This run uses the ASAP7 PDK with modified .lib files. The gates' delay, capacitance and power values were changed, so the results differ from those of the original ASAP7. The other PDK files (.lef, .gds, wire RC) are unchanged.

## config.mk

```make
export PLATFORM = asap7
export DESIGN_NAME = lsu_ctrl
export DESIGN_NICKNAME = d
export VERILOG_FILES = /design/src/rtl/lsu_ctrl.sv
export SDC_FILE = /design/constraint.sdc
export NUM_CORES = 1
export LEC_CHECK = 0
export BUFFER_PORTS_ARGS = -buffer_cell BUFx2_ASAP7_75t_R
export CAP_MARGIN = 30
export CORE_ASPECT_RATIO = 1.5
export CORE_MARGIN = 2
export CORE_UTILIZATION = 45
export CORNER = WC
export DETAILED_ROUTE_END_ITERATION = 7
export GPL_TIMING_DRIVEN = 1
export PLACE_DENSITY_LB_ADDON = 0.12
export SETUP_SLACK_MARGIN = 20.0
export SLEW_MARGIN = 0
export SYNTH_ARGS = -nofsm -noshare
export SYNTH_HDL_FRONTEND = slang
export SYNTH_SLANG_ARGS = --single-unit
export WC_NLDM_LIB_FILES = /design/modified/asap7sc7p5t_AO_RVT_SS_nldm_211120.lib /design/modified/asap7sc7p5t_INVBUF_RVT_SS_nldm_220122.lib /design/modified/asap7sc7p5t_OA_RVT_SS_nldm_211120.lib /design/modified/asap7sc7p5t_SIMPLE_RVT_SS_nldm_211120.lib /design/modified/asap7sc7p5t_SEQ_RVT_SS_nldm_220123.lib
```

## constraint.sdc

```tcl
# times in ps, capacitances in fF
create_clock -name clk -period 620 [get_ports clk]
set_input_delay 62 -clock clk [delete_from_list [all_inputs] [get_ports clk]]
set_output_delay 62 -clock clk [all_outputs]
set_load 0.5 [all_outputs]
```

## src/rtl/lsu_ctrl.sv

```systemverilog
// Load/store unit: turns RV32I byte/half/word accesses into whole-word memory
// cycles, with read-modify-write for sub-word stores and sign/zero extension.
module lsu_ctrl #(
  parameter int DEPTH_WORDS = 256,
  parameter int ADDR_W      = 32
) (
  input  logic              clk,
  input  logic              reset,
  input  logic              req_valid,
  output logic              req_ready,
  input  logic              req_we,
  input  logic [2:0]        req_funct3,
  input  logic [ADDR_W-1:0] req_addr,
  input  logic [31:0]       req_wdata,
  output logic              resp_valid,
  output logic [31:0]       resp_rdata,
  output logic              resp_err,
  output logic [ADDR_W-1:0] mem_addr,
  output logic [31:0]       mem_wdata,
  output logic              mem_we,
  input  logic [31:0]       mem_rdata
);

  // state | meaning
  // IDLE  | waiting for a request, req_ready high
  // LOAD  | read word, extend selected lane into resp data
  // MERGE | read word, splice store lane into write buffer
  // WRITE | drive write buffer to memory for one cycle
  // RESP  | one-cycle response pulse
  typedef enum logic [2:0] {S_IDLE, S_LOAD, S_MERGE, S_WRITE, S_RESP} state_t;

  localparam logic [ADDR_W-1:0] DEPTH_L = ADDR_W'(DEPTH_WORDS);

  state_t            state_q, state_d;
  logic [2:0]        funct3_q, funct3_d;
  logic [ADDR_W-1:0] addr_q, addr_d;
  logic [31:0]       wbuf_q, wbuf_d;
  logic [31:0]       rdata_q, rdata_d;
  logic              err_q, err_d;

  logic        accept;
  logic        f3_ok, misal, oor, req_err;
  logic [7:0]  lane_b;
  logic [15:0] lane_h;
  logic [31:0] load_ext;
  logic [31:0] merged;

  assign accept = req_valid && req_ready;

  always_comb begin
    f3_ok = 1'b0;
    if (req_we) begin
      case (req_funct3)
        3'b000, 3'b001, 3'b010: f3_ok = 1'b1;
        default:                f3_ok = 1'b0;
      endcase
    end else begin
      case (req_funct3)
        3'b000, 3'b001, 3'b010, 3'b100, 3'b101: f3_ok = 1'b1;
        default:                                f3_ok = 1'b0;
      endcase
    end
    misal   = ((req_funct3[1:0] == 2'b01) && req_addr[0]) ||
              ((req_funct3[1:0] == 2'b10) && (req_addr[1:0] != 2'b00));
    // Catches both index >= depth and any nonzero bits above the index range.
    oor     = {2'b00, req_addr[ADDR_W-1:2]} >= DEPTH_L;
    req_err = !f3_ok || misal || oor;
  end

  always_comb begin
    lane_b = mem_rdata[{addr_q[1:0], 3'b000} +: 8];
    lane_h = addr_q[1] ? mem_rdata[31:16] : mem_rdata[15:0];
    case (funct3_q)
      3'b000:  load_ext = {{24{lane_b[7]}}, lane_b};
      3'b001:  load_ext = {{16{lane_h[15]}}, lane_h};
      3'b100:  load_ext = {24'd0, lane_b};
      3'b101:  load_ext = {16'd0, lane_h};
      default: load_ext = mem_rdata;
    endcase
    // wbuf still holds the raw store data while in MERGE.
    merged = mem_rdata;
    if (funct3_q[1:0] == 2'b00)
      merged[{addr_q[1:0], 3'b000} +: 8] = wbuf_q[7:0];
    else
      merged[{addr_q[1], 4'b0000} +: 16] = wbuf_q[15:0];
  end

  always_ff @(posedge clk or posedge reset) begin
    if (reset) begin
      state_q  <= S_IDLE;
      funct3_q <= 3'd0;
      addr_q   <= '0;
      wbuf_q   <= 32'd0;
      rdata_q  <= 32'd0;
      err_q    <= 1'b0;
    end else begin
      state_q  <= state_d;
      funct3_q <= funct3_d;
      addr_q   <= addr_d;
      wbuf_q   <= wbuf_d;
      rdata_q  <= rdata_d;
      err_q    <= err_d;
    end
  end

  always_comb begin
    state_d = state_q;
    case (state_q)
      S_IDLE: begin
        if (accept) begin
          if (req_err)                   state_d = S_RESP;
          else if (!req_we)              state_d = S_LOAD;
          else if (req_funct3 == 3'b010) state_d = S_WRITE;
          else                           state_d = S_MERGE;
        end
      end
      S_LOAD:  state_d = S_RESP;
      S_MERGE: state_d = S_WRITE;
      S_WRITE: state_d = S_RESP;
      S_RESP:  state_d = S_IDLE;
      default: state_d = S_IDLE;
    endcase
  end

  always_comb begin
    funct3_d = funct3_q;
    addr_d   = addr_q;
    wbuf_d   = wbuf_q;
    rdata_d  = rdata_q;
    err_d    = err_q;
    case (state_q)
      S_IDLE: begin
        if (accept) begin
          funct3_d = req_funct3;
          addr_d   = req_addr;
          wbuf_d   = req_wdata;
          if (req_err) begin
            rdata_d = 32'd0;
            err_d   = 1'b1;
          end
        end
      end
      S_LOAD: begin
        rdata_d = load_ext;
        err_d   = 1'b0;
      end
      S_MERGE: wbuf_d = merged;
      S_WRITE: begin
        rdata_d = 32'd0;
        err_d   = 1'b0;
      end
      default: ;
    endcase
  end

  always_comb begin
    req_ready  = (state_q == S_IDLE);
    resp_valid = (state_q == S_RESP);
    mem_we     = (state_q == S_WRITE);
    mem_wdata  = (state_q == S_WRITE) ? wbuf_q : 32'd0;
    mem_addr   = '0;
    if (state_q == S_LOAD || state_q == S_MERGE || state_q == S_WRITE)
      mem_addr = {addr_q[ADDR_W-1:2], 2'b00};
  end

  assign resp_rdata = rdata_q;
  assign resp_err   = err_q;

endmodule
```

## asap7_excerpts/config.mk

```make
# Excerpt of asap7/config.mk
# The design's config.mk overrides what is set with ?=.
export DONT_USE_CELLS          = *x1p*_ASAP7* *xp*_ASAP7*
export DONT_USE_CELLS          += SDF* ICG*
export PLACE_DENSITY ?= 0.60
export MIN_ROUTING_LAYER       ?= M2
export MIN_CLK_ROUTING_LAYER   ?= M4
export MAX_ROUTING_LAYER       ?= M7
```

## asap7_excerpts/tech.lef

```lef
# Excerpt of asap7/lef/asap7_tech_1x_201209.lef
LAYER M2
  TYPE ROUTING ;
  DIRECTION HORIZONTAL ;
  WIDTH 0.018 ;
  PITCH 0.045 0.036 ;
END M2
LAYER M3
  TYPE ROUTING ;
  DIRECTION VERTICAL ;
  PITCH 0.036 ;
  WIDTH 0.018 ;
END M3
LAYER M4
  TYPE ROUTING ;
  DIRECTION HORIZONTAL ;
  PITCH 0.048 ;
  WIDTH 0.024 ;
END M4
LAYER M5
  TYPE ROUTING ;
  DIRECTION VERTICAL ;
  PITCH 0.048 ;
  WIDTH 0.024 ;
END M5
LAYER M6
  TYPE ROUTING ;
  DIRECTION HORIZONTAL ;
  PITCH 0.064 ;
  WIDTH 0.032 ;
END M6
LAYER M7
  TYPE ROUTING ;
  DIRECTION VERTICAL ;
  PITCH 0.064 ;
  WIDTH 0.032 ;
  TYPE ROUTING ;
  DIRECTION VERTICAL ;
END M7
# Excerpt of asap7/lef/asap7sc7p5t_28_R_1x_220121a.lef
SITE asap7sc7p5t
  CLASS CORE ;
  SIZE 0.054 BY 0.270 ;
END asap7sc7p5t
```

## asap7_excerpts/setRC.tcl

```tcl
# Excerpt of asap7/setRC.tcl
# kohm/um and fF/um, for estimates until the routed wires are extracted.
set_layer_rc -layer M2 -resistance 4.62311E-02 -capacitance 1.84542E-01
set_layer_rc -layer M3 -resistance 3.63251E-02 -capacitance 1.53955E-01
set_layer_rc -layer M4 -resistance 2.03083E-02 -capacitance 1.89434E-01
set_layer_rc -layer M5 -resistance 1.93005E-02 -capacitance 1.71593E-01
set_layer_rc -layer M6 -resistance 1.18619E-02 -capacitance 1.76146E-01
set_layer_rc -layer M7 -resistance 1.25311E-02 -capacitance 1.47030E-01
set_wire_rc -signal -resistance 3.23151E-02 -capacitance 1.73323E-01
set_wire_rc -clock -resistance 5.13971E-02 -capacitance 1.44549E-01
```

## asap7_excerpts/modified/cells.lib

```liberty
/* modified .lib: these are not the original PDK's values */
/* An excerpt, not the whole library; the values are the modified ones that the flow read. Cells:
   for some kinds of gate, the type with the most instances after synthesis of run 1. It also covers
   part of the worst setup path after layout of run 1. Some of that path's arcs have their delay
   table, with only the index points near the path's slews and loads. Of an arc's conditions, only
   those that set its delay on the path are kept. The other tables are samples, cut to their first
   index points. Units and nominal conditions, the same in each file, are given once. Everything
   else is left out. */
/* /design/modified/asap7sc7p5t_AO_RVT_SS_nldm_211120.lib (modified) */
library (asap7sc7p5t_AO_RVT_SS_nldm_211120) {
  delay_model : table_lookup;
  capacitive_load_unit (1,ff);
  leakage_power_unit : "1pW";
  time_unit : "1ps";
  voltage_unit : "1V";
  input_threshold_pct_fall : 50;
  input_threshold_pct_rise : 50;
  nom_voltage : 0.63;
  output_threshold_pct_fall : 50;
  output_threshold_pct_rise : 50;
  slew_lower_threshold_pct_fall : 10;
  slew_lower_threshold_pct_rise : 10;
  slew_upper_threshold_pct_fall : 90;
  slew_upper_threshold_pct_rise : 90;
  lu_table_template (delay_template_7x7_x1) {
    variable_1 : input_net_transition;
    variable_2 : total_output_net_capacitance;
  }
  cell (AO21x1_ASAP7_75t_R) {
    area : 0.08748;
    leakage_power () {
      value : 1244.54;
    }
    pin (Y) {
      direction : output;
      function : "(A1 * A2) + (B)";
    }
    pin (A1) {
      direction : input;
      capacitance : 0.432185;
    }
    pin (A2) {
      direction : input;
      capacitance : 0.443732;
    }
    pin (B) {
      direction : input;
      capacitance : 0.444478;
    }
  }
  cell (AO221x1_ASAP7_75t_R) {
    area : 0.1458;
    pin (Y) {
      direction : output;
      function : "(A1 * A2) + (B1 * B2) + (C)";
      timing () {
        related_pin : "A2";
        timing_sense : positive_unate;
        timing_type : combinational;
        when : "(A1 * !B1 * !B2 * !C)";
        cell_rise (delay_template_7x7_x1) {
          index_1 ("20, 40");
          index_2 ("0.72, 1.44");
          values ( \
            "45.4625, 51.9586", \
            "51.2089, 57.6873" \
          );
        }
      }
    }
    pin (A1) {
      direction : input;
      capacitance : 0.36721;
    }
    pin (A2) {
      direction : input;
      capacitance : 0.339921;
    }
    pin (B1) {
      direction : input;
      capacitance : 0.406271;
    }
    pin (B2) {
      direction : input;
      capacitance : 0.378891;
    }
    pin (C) {
      direction : input;
      capacitance : 0.376232;
    }
  }
}
/* /design/modified/asap7sc7p5t_INVBUF_RVT_SS_nldm_220122.lib (modified) */
library (asap7sc7p5t_INVBUF_RVT_SS_nldm_211120) {
  lu_table_template (delay_template_7x7_x1) {
    variable_1 : input_net_transition;
    variable_2 : total_output_net_capacitance;
  }
  power_lut_template (power_template_7x7_x1) {
    variable_1 : input_transition_time;
    variable_2 : total_output_net_capacitance;
  }
  cell (BUFx2_ASAP7_75t_R) {
    area : 0.0729;
    leakage_power () {
      value : 1621.87;
    }
    pin (Y) {
      direction : output;
      function : "A";
      timing () {
        related_pin : "A";
        timing_sense : positive_unate;
        timing_type : combinational;
        cell_rise (delay_template_7x7_x1) {
          index_1 ("10, 20, 40");
          index_2 ("1.44, 2.88, 5.76");
          values ( \
            "37.0889, 44.5921, 58.0734", \
            "42.1548, 49.5903, 63.2243", \
            "51.7498, 59.2142, 72.8609" \
          );
        }
      }
      internal_power () {
        related_pin : "A";
        rise_power (power_template_7x7_x1) {
          index_1 ("5, 10");
          index_2 ("1.44, 2.88, 5.76");
          values ( \
            "0.175276, 0.183259, 0.189507", \
            "0.172852, 0.180568, 0.186883" \
          );
        }
      }
    }
    pin (A) {
      direction : input;
      capacitance : 0.390005;
    }
  }
  cell (INVx1_ASAP7_75t_R) {
    area : 0.04374;
    leakage_power () {
      value : 1188.03;
    }
    pin (Y) {
      direction : output;
      function : "!A";
    }
    pin (A) {
      direction : input;
      capacitance : 0.526677;
    }
  }
  cell (INVx3_ASAP7_75t_R) {
    area : 0.0729;
    pin (Y) {
      direction : output;
      function : "!A";
      timing () {
        related_pin : "A";
        timing_sense : negative_unate;
        timing_type : combinational;
        cell_fall (delay_template_7x7_x1) {
          index_1 ("20, 40");
          index_2 ("2.88, 5.76");
          values ( \
            "20.2855, 27.233", \
            "27.5197, 36.9775" \
          );
        }
      }
    }
    pin (A) {
      direction : input;
      capacitance : 1.49437;
    }
  }
}
/* /design/modified/asap7sc7p5t_OA_RVT_SS_nldm_211120.lib (modified) */
library (asap7sc7p5t_OA_RVT_SS_nldm_211120) {
  lu_table_template (delay_template_7x7_x1) {
    variable_1 : input_net_transition;
    variable_2 : total_output_net_capacitance;
  }
  power_lut_template (power_template_7x7_x1) {
    variable_1 : input_transition_time;
    variable_2 : total_output_net_capacitance;
  }
  cell (OA21x2_ASAP7_75t_R) {
    area : 0.10206;
    leakage_power () {
      value : 2046.46;
    }
    pin (Y) {
      direction : output;
      function : "(A1 * B) + (A2 * B)";
      timing () {
        related_pin : "A1";
        timing_sense : positive_unate;
        timing_type : combinational;
        cell_rise (delay_template_7x7_x1) {
          index_1 ("5, 10");
          index_2 ("1.44, 2.88, 5.76");
          values ( \
            "26.5736, 31.6796, 40.5914", \
            "27.921, 33.034, 41.9487" \
          );
        }
      }
      internal_power () {
        related_pin : "B";
        when : "(!A1 * A2)";
        rise_power (power_template_7x7_x1) {
          index_1 ("5, 10, 20");
          index_2 ("1.44, 2.88, 5.76");
          values ( \
            "0.14729, 0.15376, 0.159788", \
            "0.145229, 0.151471, 0.157604", \
            "0.141748, 0.147401, 0.153525" \
          );
        }
      }
    }
    pin (A1) {
      direction : input;
      capacitance : 0.548915;
    }
    pin (A2) {
      direction : input;
      capacitance : 0.580929;
    }
    pin (B) {
      direction : input;
      capacitance : 0.568821;
    }
  }
}
/* /design/modified/asap7sc7p5t_SIMPLE_RVT_SS_nldm_211120.lib (modified) */
library (asap7sc7p5t_SIMPLE_RVT_SS_nldm_211120) {
  lu_table_template (delay_template_7x7_x1) {
    variable_1 : input_net_transition;
    variable_2 : total_output_net_capacitance;
  }
  cell (AND2x2_ASAP7_75t_R) {
    area : 0.08748;
    leakage_power () {
      value : 2100.37;
    }
    pin (Y) {
      direction : output;
      function : "(A * B)";
    }
    pin (A) {
      direction : input;
      capacitance : 0.429596;
    }
    pin (B) {
      direction : input;
      capacitance : 0.470772;
    }
  }
  cell (AND2x4_ASAP7_75t_R) {
    area : 0.1458;
    pin (Y) {
      direction : output;
      function : "(A * B)";
      timing () {
        related_pin : "A";
        timing_sense : positive_unate;
        timing_type : combinational;
        cell_fall (delay_template_7x7_x1) {
          index_1 ("40, 80");
          index_2 ("2.88, 5.76");
          values ( \
            "58.4557, 65.0209", \
            "75.1659, 82.0935" \
          );
        }
      }
    }
    pin (A) {
      direction : input;
      capacitance : 0.9147;
    }
    pin (B) {
      direction : input;
      capacitance : 0.878278;
    }
  }
  cell (NAND2x1_ASAP7_75t_R) {
    area : 0.08748;
    leakage_power () {
      value : 826.119;
    }
    pin (Y) {
      direction : output;
      function : "(!A) + (!B)";
    }
    pin (A) {
      direction : input;
      capacitance : 0.980393;
    }
    pin (B) {
      direction : input;
      capacitance : 0.979911;
    }
  }
  cell (NAND2x2_ASAP7_75t_R) {
    area : 0.1458;
    pin (Y) {
      direction : output;
      function : "(!A) + (!B)";
      timing () {
        related_pin : "B";
        timing_sense : negative_unate;
        timing_type : combinational;
        cell_rise (delay_template_7x7_x1) {
          index_1 ("20, 40");
          index_2 ("1.44, 2.88");
          values ( \
            "21.2477, 26.9952", \
            "27.9226, 35.493" \
          );
        }
      }
    }
    pin (A) {
      direction : input;
      capacitance : 1.89869;
    }
    pin (B) {
      direction : input;
      capacitance : 2.02561;
    }
  }
  cell (NOR2x1_ASAP7_75t_R) {
    area : 0.08748;
    leakage_power () {
      value : 1176.7;
    }
    pin (Y) {
      direction : output;
      function : "(!A * !B)";
      timing () {
        related_pin : "A";
        timing_sense : negative_unate;
        timing_type : combinational;
        cell_rise (delay_template_7x7_x1) {
          index_1 ("5, 10, 20");
          index_2 ("0.72, 1.44, 2.88");
          values ( \
            "11.9924, 15.9915, 23.9024", \
            "13.396, 17.4248, 25.3682", \
            "15.8259, 19.8847, 27.8765" \
          );
        }
      }
    }
    pin (A) {
      direction : input;
      capacitance : 0.911999;
    }
    pin (B) {
      direction : input;
      capacitance : 0.926984;
    }
  }
  cell (OR3x1_ASAP7_75t_R) {
    area : 0.08748;
    leakage_power () {
      value : 1045.51;
    }
    pin (Y) {
      direction : output;
      function : "(A) + (B) + (C)";
      timing () {
        related_pin : "A";
        timing_sense : positive_unate;
        timing_type : combinational;
        cell_rise (delay_template_7x7_x1) {
          index_1 ("5, 10, 20");
          index_2 ("0.72, 1.44, 2.88");
          values ( \
            "15.7857, 19.7847, 27.4478", \
            "17.2167, 21.2355, 28.9346", \
            "20.0706, 24.0681, 31.6797" \
          );
        }
      }
    }
    pin (A) {
      direction : input;
      capacitance : 0.42836;
    }
    pin (B) {
      direction : input;
      capacitance : 0.398504;
    }
    pin (C) {
      direction : input;
      capacitance : 0.398911;
    }
  }
  cell (TIEHIx1_ASAP7_75t_R) {
    area : 0.04374;
    leakage_power () {
      value : 1.34294;
    }
    pin (H) {
      direction : output;
      function : "1";
    }
  }
  cell (XOR2x2_ASAP7_75t_R) {
    area : 0.16038;
    leakage_power () {
      value : 2699.05;
    }
    pin (Y) {
      direction : output;
      function : "(A * !B) + (!A * B)";
      timing () {
        related_pin : "A";
        timing_sense : positive_unate;
        timing_type : combinational;
        when : "!B";
        cell_rise (delay_template_7x7_x1) {
          index_1 ("5, 10, 20");
          index_2 ("1.44, 2.88");
          values ( \
            "36.9321, 43.7584", \
            "38.5606, 45.3723", \
            "41.3659, 48.1774" \
          );
        }
      }
    }
    pin (A) {
      direction : input;
      capacitance : 0.694749;
    }
    pin (B) {
      direction : input;
      capacitance : 0.738948;
    }
  }
}
/* /design/modified/asap7sc7p5t_SEQ_RVT_SS_nldm_220123.lib (modified) */
library (asap7sc7p5t_SEQ_RVT_SS_nldm_220123) {
  lu_table_template (delay_template_7x7) {
    variable_1 : input_net_transition;
    variable_2 : total_output_net_capacitance;
  }
  power_lut_template (passive_power_template_7x1) {
    variable_1 : input_transition_time;
  }
  cell (DFFASRHQNx1_ASAP7_75t_R) {
    area : 0.37908;
    leakage_power () {
      value : 6647.29;
    }
    pin (QN) {
      direction : output;
      function : "IQN";
      timing () {
        related_pin : "CLK";
        timing_sense : non_unate;
        timing_type : rising_edge;
        cell_fall (delay_template_7x7) {
          index_1 ("20, 40, 80, 160");
          index_2 ("2.88, 5.76");
          values ( \
            "112.716, 133.877", \
            "119.837, 140.984", \
            "131.222, 152.391", \
            "147.352, 168.523" \
          );
        }
      }
    }
    pin (CLK) {
      direction : input;
      capacitance : 0.360205;
      internal_power () {
        when : "(!D * !RESETN * !SETN * !QN)";
        rise_power (passive_power_template_7x1) {
          index_1 ("5, 10");
          values ( \
            "0.225004, 0.223338" \
          );
        }
      }
    }
    pin (D) {
      direction : input;
      capacitance : 0.438083;
    }
    pin (RESETN) {
      direction : input;
      capacitance : 0.584341;
    }
    pin (SETN) {
      direction : input;
      capacitance : 0.85192;
    }
    ff (IQN,IQNN) {
      clear : "!SETN";
      clocked_on : "CLK";
      next_state : "!D";
      preset : "!RESETN";
    }
  }
}
```

# results with the modified .lib
-- Word-level counts from Yosys, hierarchy flattened
Index checks and enable logic that the tools add are counted.
W data, S select, Z words.
- bitwise gates (word level): 0
- $mul: 0
- divide/modulo/power cells: 0
- mux-type cells: 23
- add/sub/neg operators: 2
- equal/unequal tests: 15
- reductions and logical operators: 24
- magnitude comparators: 1
- shift-type cells: 5
- operator list (kind ; number):
    $mux W32 ; 6
    $pmux W32 S4 ; 1
    $pmux W32 S3 ; 1
    $bwmux W32 ; 2
    $pmux W32 S2 ; 1
    $shift A16 B7 Y32 const A ; 1
    $shift A8 B7 Y32 const A ; 1
    $shiftx A16 B7 Y32 ; 1
    $shiftx A32 B6 Y8 ; 1
    $shiftx A8 B7 Y32 ; 1
    $ge A30 B9 Y1 const B ; 1
    $mux W16 ; 1
    $eq A3 B3 Y1 const B ; 5
    $neg A5 Y7 ; 2
    $eq A3 B1 Y1 const B ; 3
    $eq A3 B2 Y1 const B ; 3
    $logic_not A3 Y1 ; 3
    $pmux W3 S3 ; 1
    $mux W1 ; 6
    $mux W3 ; 2
    $reduce_and A3 Y1 ; 2
    $reduce_bool A2 Y1 ; 3
    $logic_or A1 B1 Y1 ; 5
    $reduce_or A5 Y1 ; 1
    12 further kinds ; 16
- bits in read-only memories: 0
- RAM bits: 0
- bits in latches: 0
- memories: 0
- register bits after elaboration: 103

-- Depth between registers and ports, before layout
Gate-level depths: netlist of run 1.
- depth in word-level cells: 10
- mapped depth: 9
- depth with buffers taken out: 7

-- Worst setup path before layout of run 1
OpenSTA, ideal clock, no wires.
- kind: register to register
- start: register state_q[1]
- end: register wbuf_q[16]
- cell stages (with the launch flop): 9
- setup slack: 77.9 ps
- data arrival time: 503.1 ps
- data required time: 581.0 ps
- library setup time: 39.0 ps
- cells stage by stage: DFFASRHQNx1 -> BUFx3 -> INVx2 -> BUFx4f -> NAND2x1 -> NAND2x2 -> BUFx6f -> OAI21x1 -> OAI22x1
- word-level cells in the longest chain between the ends: 4
- ends and longest elaborated chain (what ; line ; source):
    from (decl) ; 34 ; state_t state_q, state_d;
    from (signal assigned) ; 97 ; state_q <= state_d;
    $logic_not A3 Y1 ; 131, 157 ;
    $logic_and A1 B1 Y1 ; 48 ; assign accept = req_valid && req_ready;
    $ne A2 B1 Y1 (no line) ; -- ;
    $reduce_and A2 Y1 (no line) ; -- ;
    to (signal assigned) ; 100 ; wbuf_q <= wbuf_d;
    to (decl) ; 37 ; logic [31:0] wbuf_q, wbuf_d;
Several ways; a longest one is shown, not always the timed one.
A chain may end at the register's enable or synchronous reset.

-- Worst setup path in the final report of run 1
- start: register state_q[0]
- end: register wbuf_q[7]
The elaborated chain is that of the path after synthesis.

-- Cells and area after synthesis of run 1, for the excerpt's cell types
- cells by type (library cell ; number ; total area (sq um)):
    DFFASRHQNx1 ; 103 ; 39.045
    BUFx2 ; 89 ; 6.488
    NAND2x1 ; 69 ; 6.036
    NOR2x1 ; 67 ; 5.861
    OA21x2 ; 63 ; 6.430
    AO21x1 ; 57 ; 4.986
    INVx1 ; 48 ; 2.100
    AND2x2 ; 38 ; 3.324
    AO221x1 ; 23 ; 3.353
    OR3x1 ; 10 ; 0.875
    NAND2x2 ; 3 ; 0.437
    XOR2x2 ; 1 ; 0.160
    AND2x4 ; 1 ; 0.146
    INVx3 ; 1 ; 0.073
    TIEHIx1 ; 1 ; 0.044
    types not in the excerpt (21) ; 148 ; 18.939
    all cells ; 722 ; 98.298

-- Cell delays on the worst setup path of the routed design of run 1
Loads are pin plus wire capacitance. Wire resistance can move a delay away from a plain table lookup.
- kind: register to register
- clock arrival at the launching flip-flop: 138.1 ps
- arcs (library cell ; pins ; transitions ; wire delay to the input (ps) ; input slew (ps) ; fanout ; load capacitance (fF) ; cell delay (ps) ; output arrival (ps)):
    DFFASRHQNx1 ; CLK->QN ; rise->fall ; 0.0 ; 55.3 ; 6 ; 4.11 ; 133.1 ; 271.2
    AND2x4 ; A->Y ; fall->fall ; 0.3 ; 76.4 ; 5 ; 4.76 ; 78.0 ; 349.5
    NAND2x2 ; B->Y ; fall->rise ; 0.3 ; 31.5 ; 3 ; 2.82 ; 31.5 ; 381.3
    INVx3 ; A->Y ; rise->fall ; 0.2 ; 37.8 ; 5 ; 5.13 ; 33.7 ; 415.2
    NAND2x2 ; B->Y ; fall->rise ; 0.5 ; 37.6 ; 3 ; 2.00 ; 29.9 ; 445.6
    AO221x1 ; A2->Y ; rise->rise ; 0.1 ; 39.2 ; 1 ; 1.08 ; 54.1 ; 499.9
    BUFx6f ; A->Y ; rise->rise ; 0.1 ; 28.7 ; 13 ; 11.84 ; 54.0 ; 554.0
    AOI221x1 ; C->Y ; rise->fall ; 3.3 ; 52.3 ; 1 ; 0.76 ; 32.5 ; 589.8
    BUFx2 ; A->Y ; fall->fall ; 0.1 ; 42.0 ; 1 ; 1.31 ; 56.6 ; 646.4
    AOI21x1 ; B->Y ; fall->rise ; 0.1 ; 20.8 ; 1 ; 0.69 ; 21.4 ; 668.0
    BUFx2 ; A->Y ; rise->rise ; 0.1 ; 38.3 ; 1 ; 0.61 ; 46.6 ; 714.6
- data arrival time: 714.7 ps
- data required time: 732.9 ps
- setup slack: 18.2 ps

# results with the modified .lib
==> qor.txt, run 1 <==
R2R Setup Slk - 18 ps
Sum Neg Setup Slack - 0 ps
Post-route ant nets - 0
Worst clock skew - 8.07 ps
Clock buffer depth - 2
Final RePlAce weighted congestion - 0.589
Final Hold Viols - 0
Core ar. - 214 um2
M2 track demand over resource - 20.4%
Pin count of the biggest net entering global routing - 60
Mean routed wirelength per cell - 2.52 um
Die Ht - 22.1 um
Fmax achieved - 1660 MHz
Status - finished, final reports clean
Crit-path max FO - 13
Fin. max-slew vios - 0
Post-synth ARST share - 100%
First-pass GRT wire length - 4600 um
Syn_area_per_cell - 0.136 um2
Pwr dens - 2960 nW/um2
Total gr overflow - 0
Number of global-route vias before repair - 7835
Synth cell types - 36
Area occupied by multi-input gates - 49.6 um2
Most common cell in the netlist - DFFASRHQNx1
Tcrit/Tclk final - 97.1%
RSZ-0062 raised after global routing - true
Dpl cell area - 117 um2
Total GRT Usage - 10.4%
Complex-gate fraction of the synthesized area - 31.0%
Seq cells post-synth - 103
Die area - 355 um2
Clock-pin slew of the registers on the worst-case setup and hold paths - 56 ps
HP Class - in2reg
Top FF cell, synth - DFFASRHQNx1
Clock sink count - 103
M4 usage in global routing - 3.73%
H-tree levels - 3
GR peak layer - M3
Worst path slowest cell - DFFASRHQNx1
DRT iter0 DRCs - 313
Worst path arrival time - 715 ps
Slowest stage delay, CP - 133 ps
Ports - 203
Warnings, synthesis - 1
XOR/XNOR share of the synthesized area - 0.163%
CTS buffer count - 9
Vias - 8768
M3 routed WL - 1660 um
CTS tree - built
Nets - 1224
Power consumption - 0.000397 W
Synth area leader - DFFASRHQNx1
Final wirelength - 3170 um
Top delay family on crit path - buffers and inverters
Area delta synth->final - 36.3%
Share of layout cells above drive strength 1 - 48.8%
P_leak - 1580 nW
Worst slew pin tran - 274 ps
Final setup margin - 18.2 ps
Dpl hpwl - 2330 um
Most frequent cells after synthesis - DFFASRHQNx1 (103), BUFx2 (89), NAND2x1 (69)
Clock latency on the worst-skew pair - 140 ps
Port-buffer cells - 200
Critical path class - reg2reg
Max Cap Viol - 0
Min Tclk post-route - 602 ps
Top cell type's share of synthesized area - 39.7%
Cells after Synth - 722
M3 Use GR - 22.8%
Diode count - 0
Buf/Inv on CP - 4
Worst setup SP type - flip-flop
Crit end category - flip-flop
Post-synthesis adder-cell area fraction - 0%
Floorplan row count - 66
DP Worst Slack - 79.8 ps
DR WL M4 - 359 um
Data required, critical path - 733 ps
Mapped cell area - 98.3 um2
DR vias/cell - 6.97
Max_slew headroom - 14.3%
Die width - 16.1 um
Main combinational cell family by area after synthesis - compound AO/OA/AOI/OAI gates
Design area - 134 um2
Setup-failing EPs final - 0
Sequential area share after synthesis - 39.7%
CTS Root Cell - BUFx4
Fillers - 1168
Worst-path cell chain - AND2x4, NAND2x2, INVx3, NAND2x2, AO221x1, BUFx6f, AOI221x1, BUFx2, AOI21x1, BUFx2
Area share of and/or/nand/nor cells after synthesis - 18.9%
Storage cell area - 39.0 um2
DR pass1 iterations - 4
Max VDD drop - 0.00147 V
DRC viols - 0
Starting Density - 46.0%
Area contributors post-synth - DFFASRHQNx1 (40%), BUFx2 (6.6%), OA21x2 (6.5%)
M2 wire length - 1020 um
## layout make-up
class	count	area share, %
multi-input combinational	466	37.0
sequential	103	29.1
timing repair buffer	386	24.1
tie	105	3.43
tap	132	2.87
inverter	50	1.73
clock buffer	14	1.57
clock inverter	2	0.120
## worst paths after layout
| check | depth (start not counted) | start | endpoint |
|---|---|---|---|
| max | 10 | state_q[0] | wbuf_q[7] |
| max in group asynchronous | 5 | reset | wbuf_q[13] |
| max reg2reg | 10 | state_q[0] | wbuf_q[7] |
| min | 4 | mem_rdata[16] | wbuf_q[16] |
| min reg2reg | 1 | wbuf_q[19] | wbuf_q[19] |
| min in group asynchronous | 4 | reset | resp_rdata[19] |
## worst min-delay path: cells and delay by family
| kind | cells | cell delay, ps |
|---|---|---|
| buffers and inverters | 1 | 47 |
| AO/OA/AOI/OAI | 2 | 45 |
| AND/OR/NAND/NOR | 1 | 29 |
## where the power goes
| part | switching [W] | internal, W | total, W |
|---|---|---|---|
| registers | 0.0000208 | 0.000143 | 0.000164 |
| clock network | 0.0000456 | 0.0000675 | 0.000113 |
| logic | 0.0000529 | 0.0000664 | 0.000120 |
## kinds of logic after synthesis
family | Yosys count
AOI/OAI and AO/OA | 257
other | 2
buffers and inverters | 151
and+or+nand+nor | 208
xor gates and xnor gates | 1
DFF | 103
## layer usage
metal	up-vias	part of all wire, %
M6	0	0.032
M5	2	4.0
M7	-	0
M1	3183	-
M3	659	52
M4	104	11
M2	4820	32
## through the flow
stage | instances | hold slack (ps) | utilization, %
after floorplan | 825 | 67.9 | -
after global placement | 1082 | 85.5 | 54.9
after detailed placement | 1082 | 86.0 | 54.9
after CTS | 1236 | 0.277 | 60.9
after global routing | 1258 | 0.0655 | 62.7
final | 1258 | 11.4 | 62.7
## placed cells by master (no fill, tap or decap), types with 6 or more instances in the layout
| cell type | n |
|---|---|
| AND2x2 | 38 |
| AND3x1 | 11 |
| AO21x1 | 56 |
| AO221x1 | 23 |
| AO22x1 | 22 |
| AO32x1 | 20 |
| AOI21x1 | 9 |
| AOI221x1 | 8 |
| AOI22x1 | 9 |
| BUFx12f | 6 |
| BUFx2 | 327 |
| BUFx3 | 14 |
| BUFx4 | 10 |
| BUFx6f | 39 |
| DFFASRHQNx1 | 103 |
| INVx1 | 45 |
| NAND2x1 | 69 |
| NOR2x1 | 61 |
| NOR2x2 | 6 |
| OA211x2 | 17 |
| OA21x2 | 63 |
| OAI21x1 | 11 |
| OAI22x1 | 8 |
| OR3x1 | 9 |
| OR4x1 | 6 |
| TIEHIx1 | 103 |
## state kept, by name, indices dropped and copies added (netlist names)
register / cells
addr_q: 32
resp_rdata: 32
wbuf_q: 32
funct3_q: 3
state_q: 3
resp_err: 1
## what timing repair did
item	4_1_cts	5_1_grt
setup buffers	2	8
endpoints found under the setup margin	52	61
pin swaps	1	2
hold buffers	135	11
hold endpoints to repair	114	13
gates cloned	1	3
gates resized for setup	6	40
(Power assumes the default switching activity.)
==> run 2: changes to the inputs <==
--- a/config.mk
+++ b/config.mk
@@ -19,4 +19,5 @@
 export SYNTH_ARGS = -nofsm -noshare
 export SYNTH_HDL_FRONTEND = slang
 export SYNTH_SLANG_ARGS = --single-unit
+export TNS_END_PERCENT = 50
 export WC_NLDM_LIB_FILES = /design/modified/asap7sc7p5t_AO_RVT_SS_nldm_211120.lib /design/modified/asap7sc7p5t_INVBUF_RVT_SS_nldm_220122.lib /design/modified/asap7sc7p5t_OA_RVT_SS_nldm_211120.lib /design/modified/asap7sc7p5t_SIMPLE_RVT_SS_nldm_211120.lib /design/modified/asap7sc7p5t_SEQ_RVT_SS_nldm_220123.lib
==> constraint.sdc (replaced) <==
# times in ps, capacitances in fF
create_clock -name clk -period 620 [get_ports clk]
set_input_delay 31 -clock clk [delete_from_list [all_inputs] [get_ports clk]]
set_output_delay 31 -clock clk [all_outputs]
set_load 0.5 [all_outputs]
# results with the modified .lib
==> run 2 against run 1 <==
Compared with the run above:
- wire length increased by 0.79%
- count of clock-buffer cells in the layout shrank 3
- worst setup slack improved by 19 ps
- combinational power rose by 12%
- sequential power barely moved
- highest routed layer is now M5
==> qor.txt, run 2 (synthesis gave the netlist of run 1 again) <==
Status - finished, final reports clean
Final Hold Viols - 0 (unchanged)
Critical path class - reg2out
First-pass GRT wire length - 4690 um (+2.0%)
DR WL M4 - 359 um (unchanged)
Clock-pin slew of the registers on the worst-case setup and hold paths - 55 ps (about the same)
Max Cap Viol - 0 (unchanged)
Ports - 203 (unchanged)
Fin cells - 1339 (+6.4%)
Nets - 1306 (+6.7%)
DRC viols - 0 (unchanged)
Port-buffer cells - 200 (unchanged)
Final Hold Slack - 8.70 ps (-2.72 ps)
Fillers - 1141 (-2.3%)
Tcrit/Tclk final - 94.0% (-3.0 points)
Floorplan row count - 66 (unchanged)
Final RePlAce weighted congestion - 0.592 (+0.58%)
Worst-path cell chain - BUFx12f, OR3x1, BUFx12f, NOR2x1, BUFx2
Sum Neg Setup Slack - 0 ps (unchanged)
RSZ-0062 raised after global routing - false
Diode count - 0 (unchanged)
Final wirelength - 3200 um (+0.79%)
Crit-path max FO - 29 (+16)
Clock latency on the worst-skew pair - 139 ps (about the same)
Crit end category - primary output
Commonest non-fill, non-tap cells in the layout - BUFx2 (435), DFFASRHQNx1 (103), TIEHIx1 (103), NAND2x1 (68), NOR2x1 (67)
P_leak - 1560 nW (-1.7%)
Clock sink count - 103 (unchanged)
Mean routed wirelength per cell - 2.39 um (-5.3%)
Number of global-route vias before repair - 8113 (+3.5%)
Setup-failing EPs final - 0 (unchanged)
Share of layout cells above drive strength 1 - 51.8% (+2.9 points)
Die width - 16.1 um (unchanged)
Top delay family on crit path - buffers and inverters
M3 routed WL - 1680 um (+1.1%)
Starting Density - 46.0% (unchanged)
Max VDD drop - 0.000913 V (-38%)
DR vias/cell - 6.77 (-2.9%)
Worst path slowest cell - DFFASRHQNx1
Pwr dens - 2730 nW/um2 (-8.0%)
Fin. max-slew vios - 0 (unchanged)
Min Tclk post-route - 583 ps (-18.8 ps)
Pin count of the biggest net entering global routing - 60 (unchanged)
Core ar. - 214 um2 (unchanged)
Buf/Inv on CP - 3 (-1)
DRT iter0 DRCs - 333 (+6.4%)
CTS buffer count - 9 (unchanged)
M2 wire length - 1020 um (unchanged)
Dpl cells - 1082 (unchanged)
Area delta synth->final - 39.7%
CTS Root Cell - BUFx4
CP dominant cell by count - BUFx12f
Max_slew headroom - 13.8% (-0.51 points)
Worst setup SP type - flip-flop
Data required, critical path - 589 ps (-144 ps)
Post-Route Utilization - 64.3% (+1.5 points)
HP Class - in2async
DR pass1 iterations - 7 (+3)
Post-route ant nets - 0 (unchanged)
Commonest non-fill, non-tap cell in the layout - BUFx2
Fmax achieved - 1720 MHz (+3.2%)
Worst clock skew - 7.25 ps (-0.820 ps)
Total gr overflow - 0 (unchanged)
Worst path arrival time - 552 ps (-163 ps)
Total GRT Usage - 10.5% (+0.15 points)
Die Ht - 22.1 um (unchanged)
H-tree levels - 3 (unchanged)
Die area - 355 um2 (unchanged)
Clock buffer depth - 2 (unchanged)
Dpl hpwl - 2330 um (-0.18%)
Vias - 9062 (+3.4%)
Slowest stage delay, CP - 122 ps (-11 ps)
Worst slew pin tran - 276 ps (+1.63 ps)
CTS tree - built
[run 2: path summary, 6_finish.rpt]
path,start,to,slack (ps),cells past startpoint
min reg2reg,wbuf_q[19],wbuf_q[19],85,1
max in group asynchronous,reset,wbuf_q[13],396,5
max,state_q[1],mem_wdata[12],37,5
min in group clk,mem_rdata[7],wbuf_q[7],9,5
min,reset,resp_rdata[19],9,4
max reg2reg,funct3_q[1],wbuf_q[4],44,8
[run 2: what timing repair did]
item                                    CTS  global route
gates resized for setup                   3             1
pin swaps                                 0             1
endpoints found under the hold margin   141            18
hold buffers                            220            13
endpoints found under the setup margin   29            22
setup buffers                             1             8
[run 2: area by class of cell]
type / instances / area (um2) / area share, %
well taps: 132 / 3.85 / 2.80
multi-input cells: 466 / 49.3 / 35.9
tie cells: 105 / 4.59 / 3.35
repair buffers: 468 / 36.9 / 26.9
inverters: 50 / 2.32 / 1.69
clock inverters: 4 / 0.262 / 0.191
clock buffers: 11 / 1.06 / 0.775
flip-flops and latches: 103 / 39.0 / 28.4
[run 2: stage by stage]
step,instance area (um2),worst slack [ps],total power (W)
after floorplan,103,77.9,0.000241
after global placement,117,86.9,0.000267
after detailed placement,117,78.5,0.000268
after CTS,135,26.5,0.000368
after global routing,137,14.3,0.000386
final,137,37.1,0.000374
[run 2: per-layer routing]
layer  vias to the layer above  part of all wire, %  GRT usage (%)
M1                        3346                    -              -
M2                        4937                   32           20.4
M3                         666                   53           23.0
M4                         113                   11           4.23
M5                           0                  4.2           3.32
M6                           0                    0              0
M7                           -                    0              0
[run 2: report_power, final]
group,total (W),switching [W],internal [W]
clock,0.0000753,0.0000439,0.0000314
sequential,0.000164,0.0000210,0.000142
combinational,0.000135,0.0000554,0.0000787
total,0.000374,0.000120,0.000253
[run 2: worst register-to-register path: stages, from the launching register on]
cell	delay, ps
DFFASRHQNx1	144
AND3x1	94
AND3x1	63
AO221x1	48
BUFx6f	53
AOI221x1	29
BUFx2	53
AOI21x1	20
BUFx2	46
==> run 3: changes to the inputs <==
--- a/config.mk
+++ b/config.mk
@@ -5,7 +5,7 @@
 export SDC_FILE = /design/constraint.sdc
 export NUM_CORES = 1
 export LEC_CHECK = 0
-export BUFFER_PORTS_ARGS = -buffer_cell BUFx2_ASAP7_75t_R
+export BUFFER_PORTS_ARGS = -buffer_cell BUFx3_ASAP7_75t_R
 export CAP_MARGIN = 30
 export CORE_ASPECT_RATIO = 1.5
 export CORE_MARGIN = 2
# results with the modified .lib
==> run 3 against run 2 <==
Compared with the run above:
- cell count increased by 1.1%
- total power increased by 4.6%
- clock power increased by 22%
- largest power group unchanged
- critical path type is now reg2reg
- critical endpoint is now wbuf_q[4]
==> qor.txt, run 3 (synthesis gave the netlist of run 1 again) <==
Switching share of power - 30.6% (-1.5 points)
Crit end category - flip-flop
CTS buffer count - 9 (unchanged)
Max_slew headroom - 18.4% (+4.6 points)
Starting Density - 46.0% (unchanged)
Worst-path cell chain - AND2x4, NAND2x2, INVx4, NAND2x2, AO221x1, BUFx6f, AOI221x1, AOI21x1, BUFx2
Core ar. - 214 um2 (unchanged)
Commonest non-fill, non-tap cell in the layout - BUFx2
Area delta synth->final - 43.7%
Die area - 355 um2 (unchanged)
CP dominant cell by count - NAND2x2
Clock latency on the worst-skew pair - 139 ps (about the same)
Crit-path max FO - 8 (-72%)
Mean routed wirelength per cell - 2.43 um (+1.8%)
DRT iter0 DRCs - 281 (-16%)
Min Tclk post-route - 583 ps (+0.358 ps)
Dpl hpwl - 2350 um (+0.78%)
Worst clock skew - 8.43 ps (+1.18 ps)
Worst slew pin tran - 261 ps (-14.8 ps)
Nets - 1321 (+1.1%)
P_leak - 1700 nW (+8.9%)
Max Cap Viol - 0 (unchanged)
Fin. max-slew vios - 0 (unchanged)
Pwr dens - 2770 nW/um2 (+1.6%)
R2r startpoint - state_q[0]
Crit. Startpoint - state_q[0]
Final RePlAce weighted congestion - 0.577 (-2.6%)
M2 wire length - 1040 um (+2.1%)
R2R Setup Slk - 37 ps (-7 ps)
P_int - 0.000270 W (+6.9%)
Final Hold Slack - 9.36 ps (+0.662 ps)
M4 usage in global routing - 4.71% (+0.48 points)
Worst setup SP type - flip-flop
Clock-pin slew of the registers on the worst-case setup and hold paths - 55 ps (about the same)
Floorplan row count - 66 (unchanged)
Final setup margin - 36.7 ps (-0.358 ps)
GR peak layer - M3
DR pass1 iterations - 6 (-1)
Data required, critical path - 732 ps (+143 ps)
Tcrit/Tclk final - 94.1% (about the same)
Sum Neg Setup Slack - 0 ps (unchanged)
HP Class - in2reg
Vias - 9225 (+1.8%)
DR WL M4 - 407 um (+13%)
Max VDD drop - 0.00132 V (+45%)
Fmax achieved - 1710 MHz (about the same)
Dpl cell area - 120 um2 (+2.2%)
Pin count of the biggest net entering global routing - 66 (+10%)
Critical path class - reg2reg
Die Ht - 22.1 um (unchanged)
Part of the power in registers - 41.9% (-1.9 points)
Die width - 16.1 um (unchanged)
Worst path arrival time - 695 ps (+144 ps)
Port-buffer cells - 200 (unchanged)
Total GRT Usage - 10.7% (+0.21 points)
M3 Use GR - 22.8% (-0.28 points)
Post-route ant nets - 0 (unchanged)
Commonest non-fill, non-tap cells in the layout - BUFx2 (253), BUFx3 (200), DFFASRHQNx1 (103), TIEHIx1 (103), NAND2x1 (69)
Design area - 141 um2 (+2.9%)
Number of global-route vias before repair - 8188 (+0.92%)
CTS Root Cell - BUFx4
Worst path slowest cell - DFFASRHQNx1
DP Worst Slack - 47.1 ps (-31.4 ps)
Slowest stage delay, CP - 133 ps (+10 ps)
Final Hold Viols - 0 (unchanged)
Total gr overflow - 0 (unchanged)
Final wirelength - 3290 um (+2.9%)
Worst hold start - req_wdata[7]
RSZ-0062 raised after global routing - true
Diode count - 0 (unchanged)
Ports - 203 (unchanged)
Logic pwr share - 34.6% (-1.5 points)
CTS tree - built
Psw - 0.000120 W (-0.40%)
Share of layout cells above drive strength 1 - 52.3% (+0.51 points)
Clock buffer depth - 2 (unchanged)
Setup-failing EPs final - 0 (unchanged)
DRC viols - 0 (unchanged)
M2 track demand over resource - 21.1% (+0.67 points)
First-pass GRT wire length - 4790 um (+2.1%)
Clock sink count - 103 (unchanged)
H-tree levels - 3 (unchanged)
Clk pwr share - 23.5% (+3.4 points)
Status - finished, final reports clean
DR vias/cell - 6.81 (+0.67%)
M3 routed WL - 1660 um (-1.0%)
==> run 3: changes by cell type in the layout (fill, tap and decap cells not counted), sizes merged <==
cell,before,now
BUF,479,495
INV,54,53
==> run 3: final timing paths <==
check	end	cells past startpoint
hold reg to reg	wbuf_q[21]	1
max in group asynchronous	wbuf_q[9]	5
min in group asynchronous	addr_q[15]	4
setup / recovery	wbuf_q[4]	9
hold / removal	wbuf_q[7]	5
setup reg to reg	wbuf_q[4]	9
==> run 3: cell type report <==
type / instances / area (um2)
clock buffers: 12 / 1.55
tie cells: 105 / 4.59
repair buffers: 483 / 40.5
flip-flops and latches: 103 / 39.0
clock inverters: 3 / 0.175
multi-input cells: 466 / 49.2
inverters: 50 / 2.33
fillers: 1131 / 72.4
well taps: 132 / 3.85
==> run 3: repair_timing <==
action	in CTS	in global routing
endpoints found under the hold margin	163	31
setup buffers	1	6
cloned	0	1
endpoints found under the setup margin	16	26
hold buffers	220	31
pin swaps	0	3
resized for setup	0	2
==> run 3: metal layers <==
layer / share of wire [%] / up-vias
M3: 51 / 658
M1: - / 3376
M2: 32 / 5057
M5: 5.3 / 0
M4: 12 / 134
M7: 0 / -
M6: 0 / 0
==> run 3: worst max-delay path, delay by kind of cell, from the launching register on <==
family,cells,cell delay (ps)
AND/OR/NAND/NOR,3,159
buffers and inverters,3,127
flip-flops,1,133
AO/OA/AOI/OAI,3,134
==> run 3: per-stage QoR <==
stage / total power, W / cells / utilization [%]
global route: 0.000403 / 1354 / 66.1
global placement: 0.000270 / 1080 / 56.2
floorplan: 0.000241 / 825 / -
finish: 0.000391 / 1354 / 66.1
detailed placement: 0.000271 / 1080 / 56.2
CTS: 0.000385 / 1316 / 64.6
==> run 3: power by group through the flow <==
stage / registers, W / logic [W] / clock network, W
after floorplan: 0.000158 / 0.0000834 / 0
after global placement: 0.000167 / 0.000103 / 0
after detailed placement: 0.000167 / 0.000103 / 0
after CTS: 0.000164 / 0.000129 / 0.0000930
after global routing: 0.000165 / 0.000141 / 0.0000971
final: 0.000164 / 0.000136 / 0.0000920
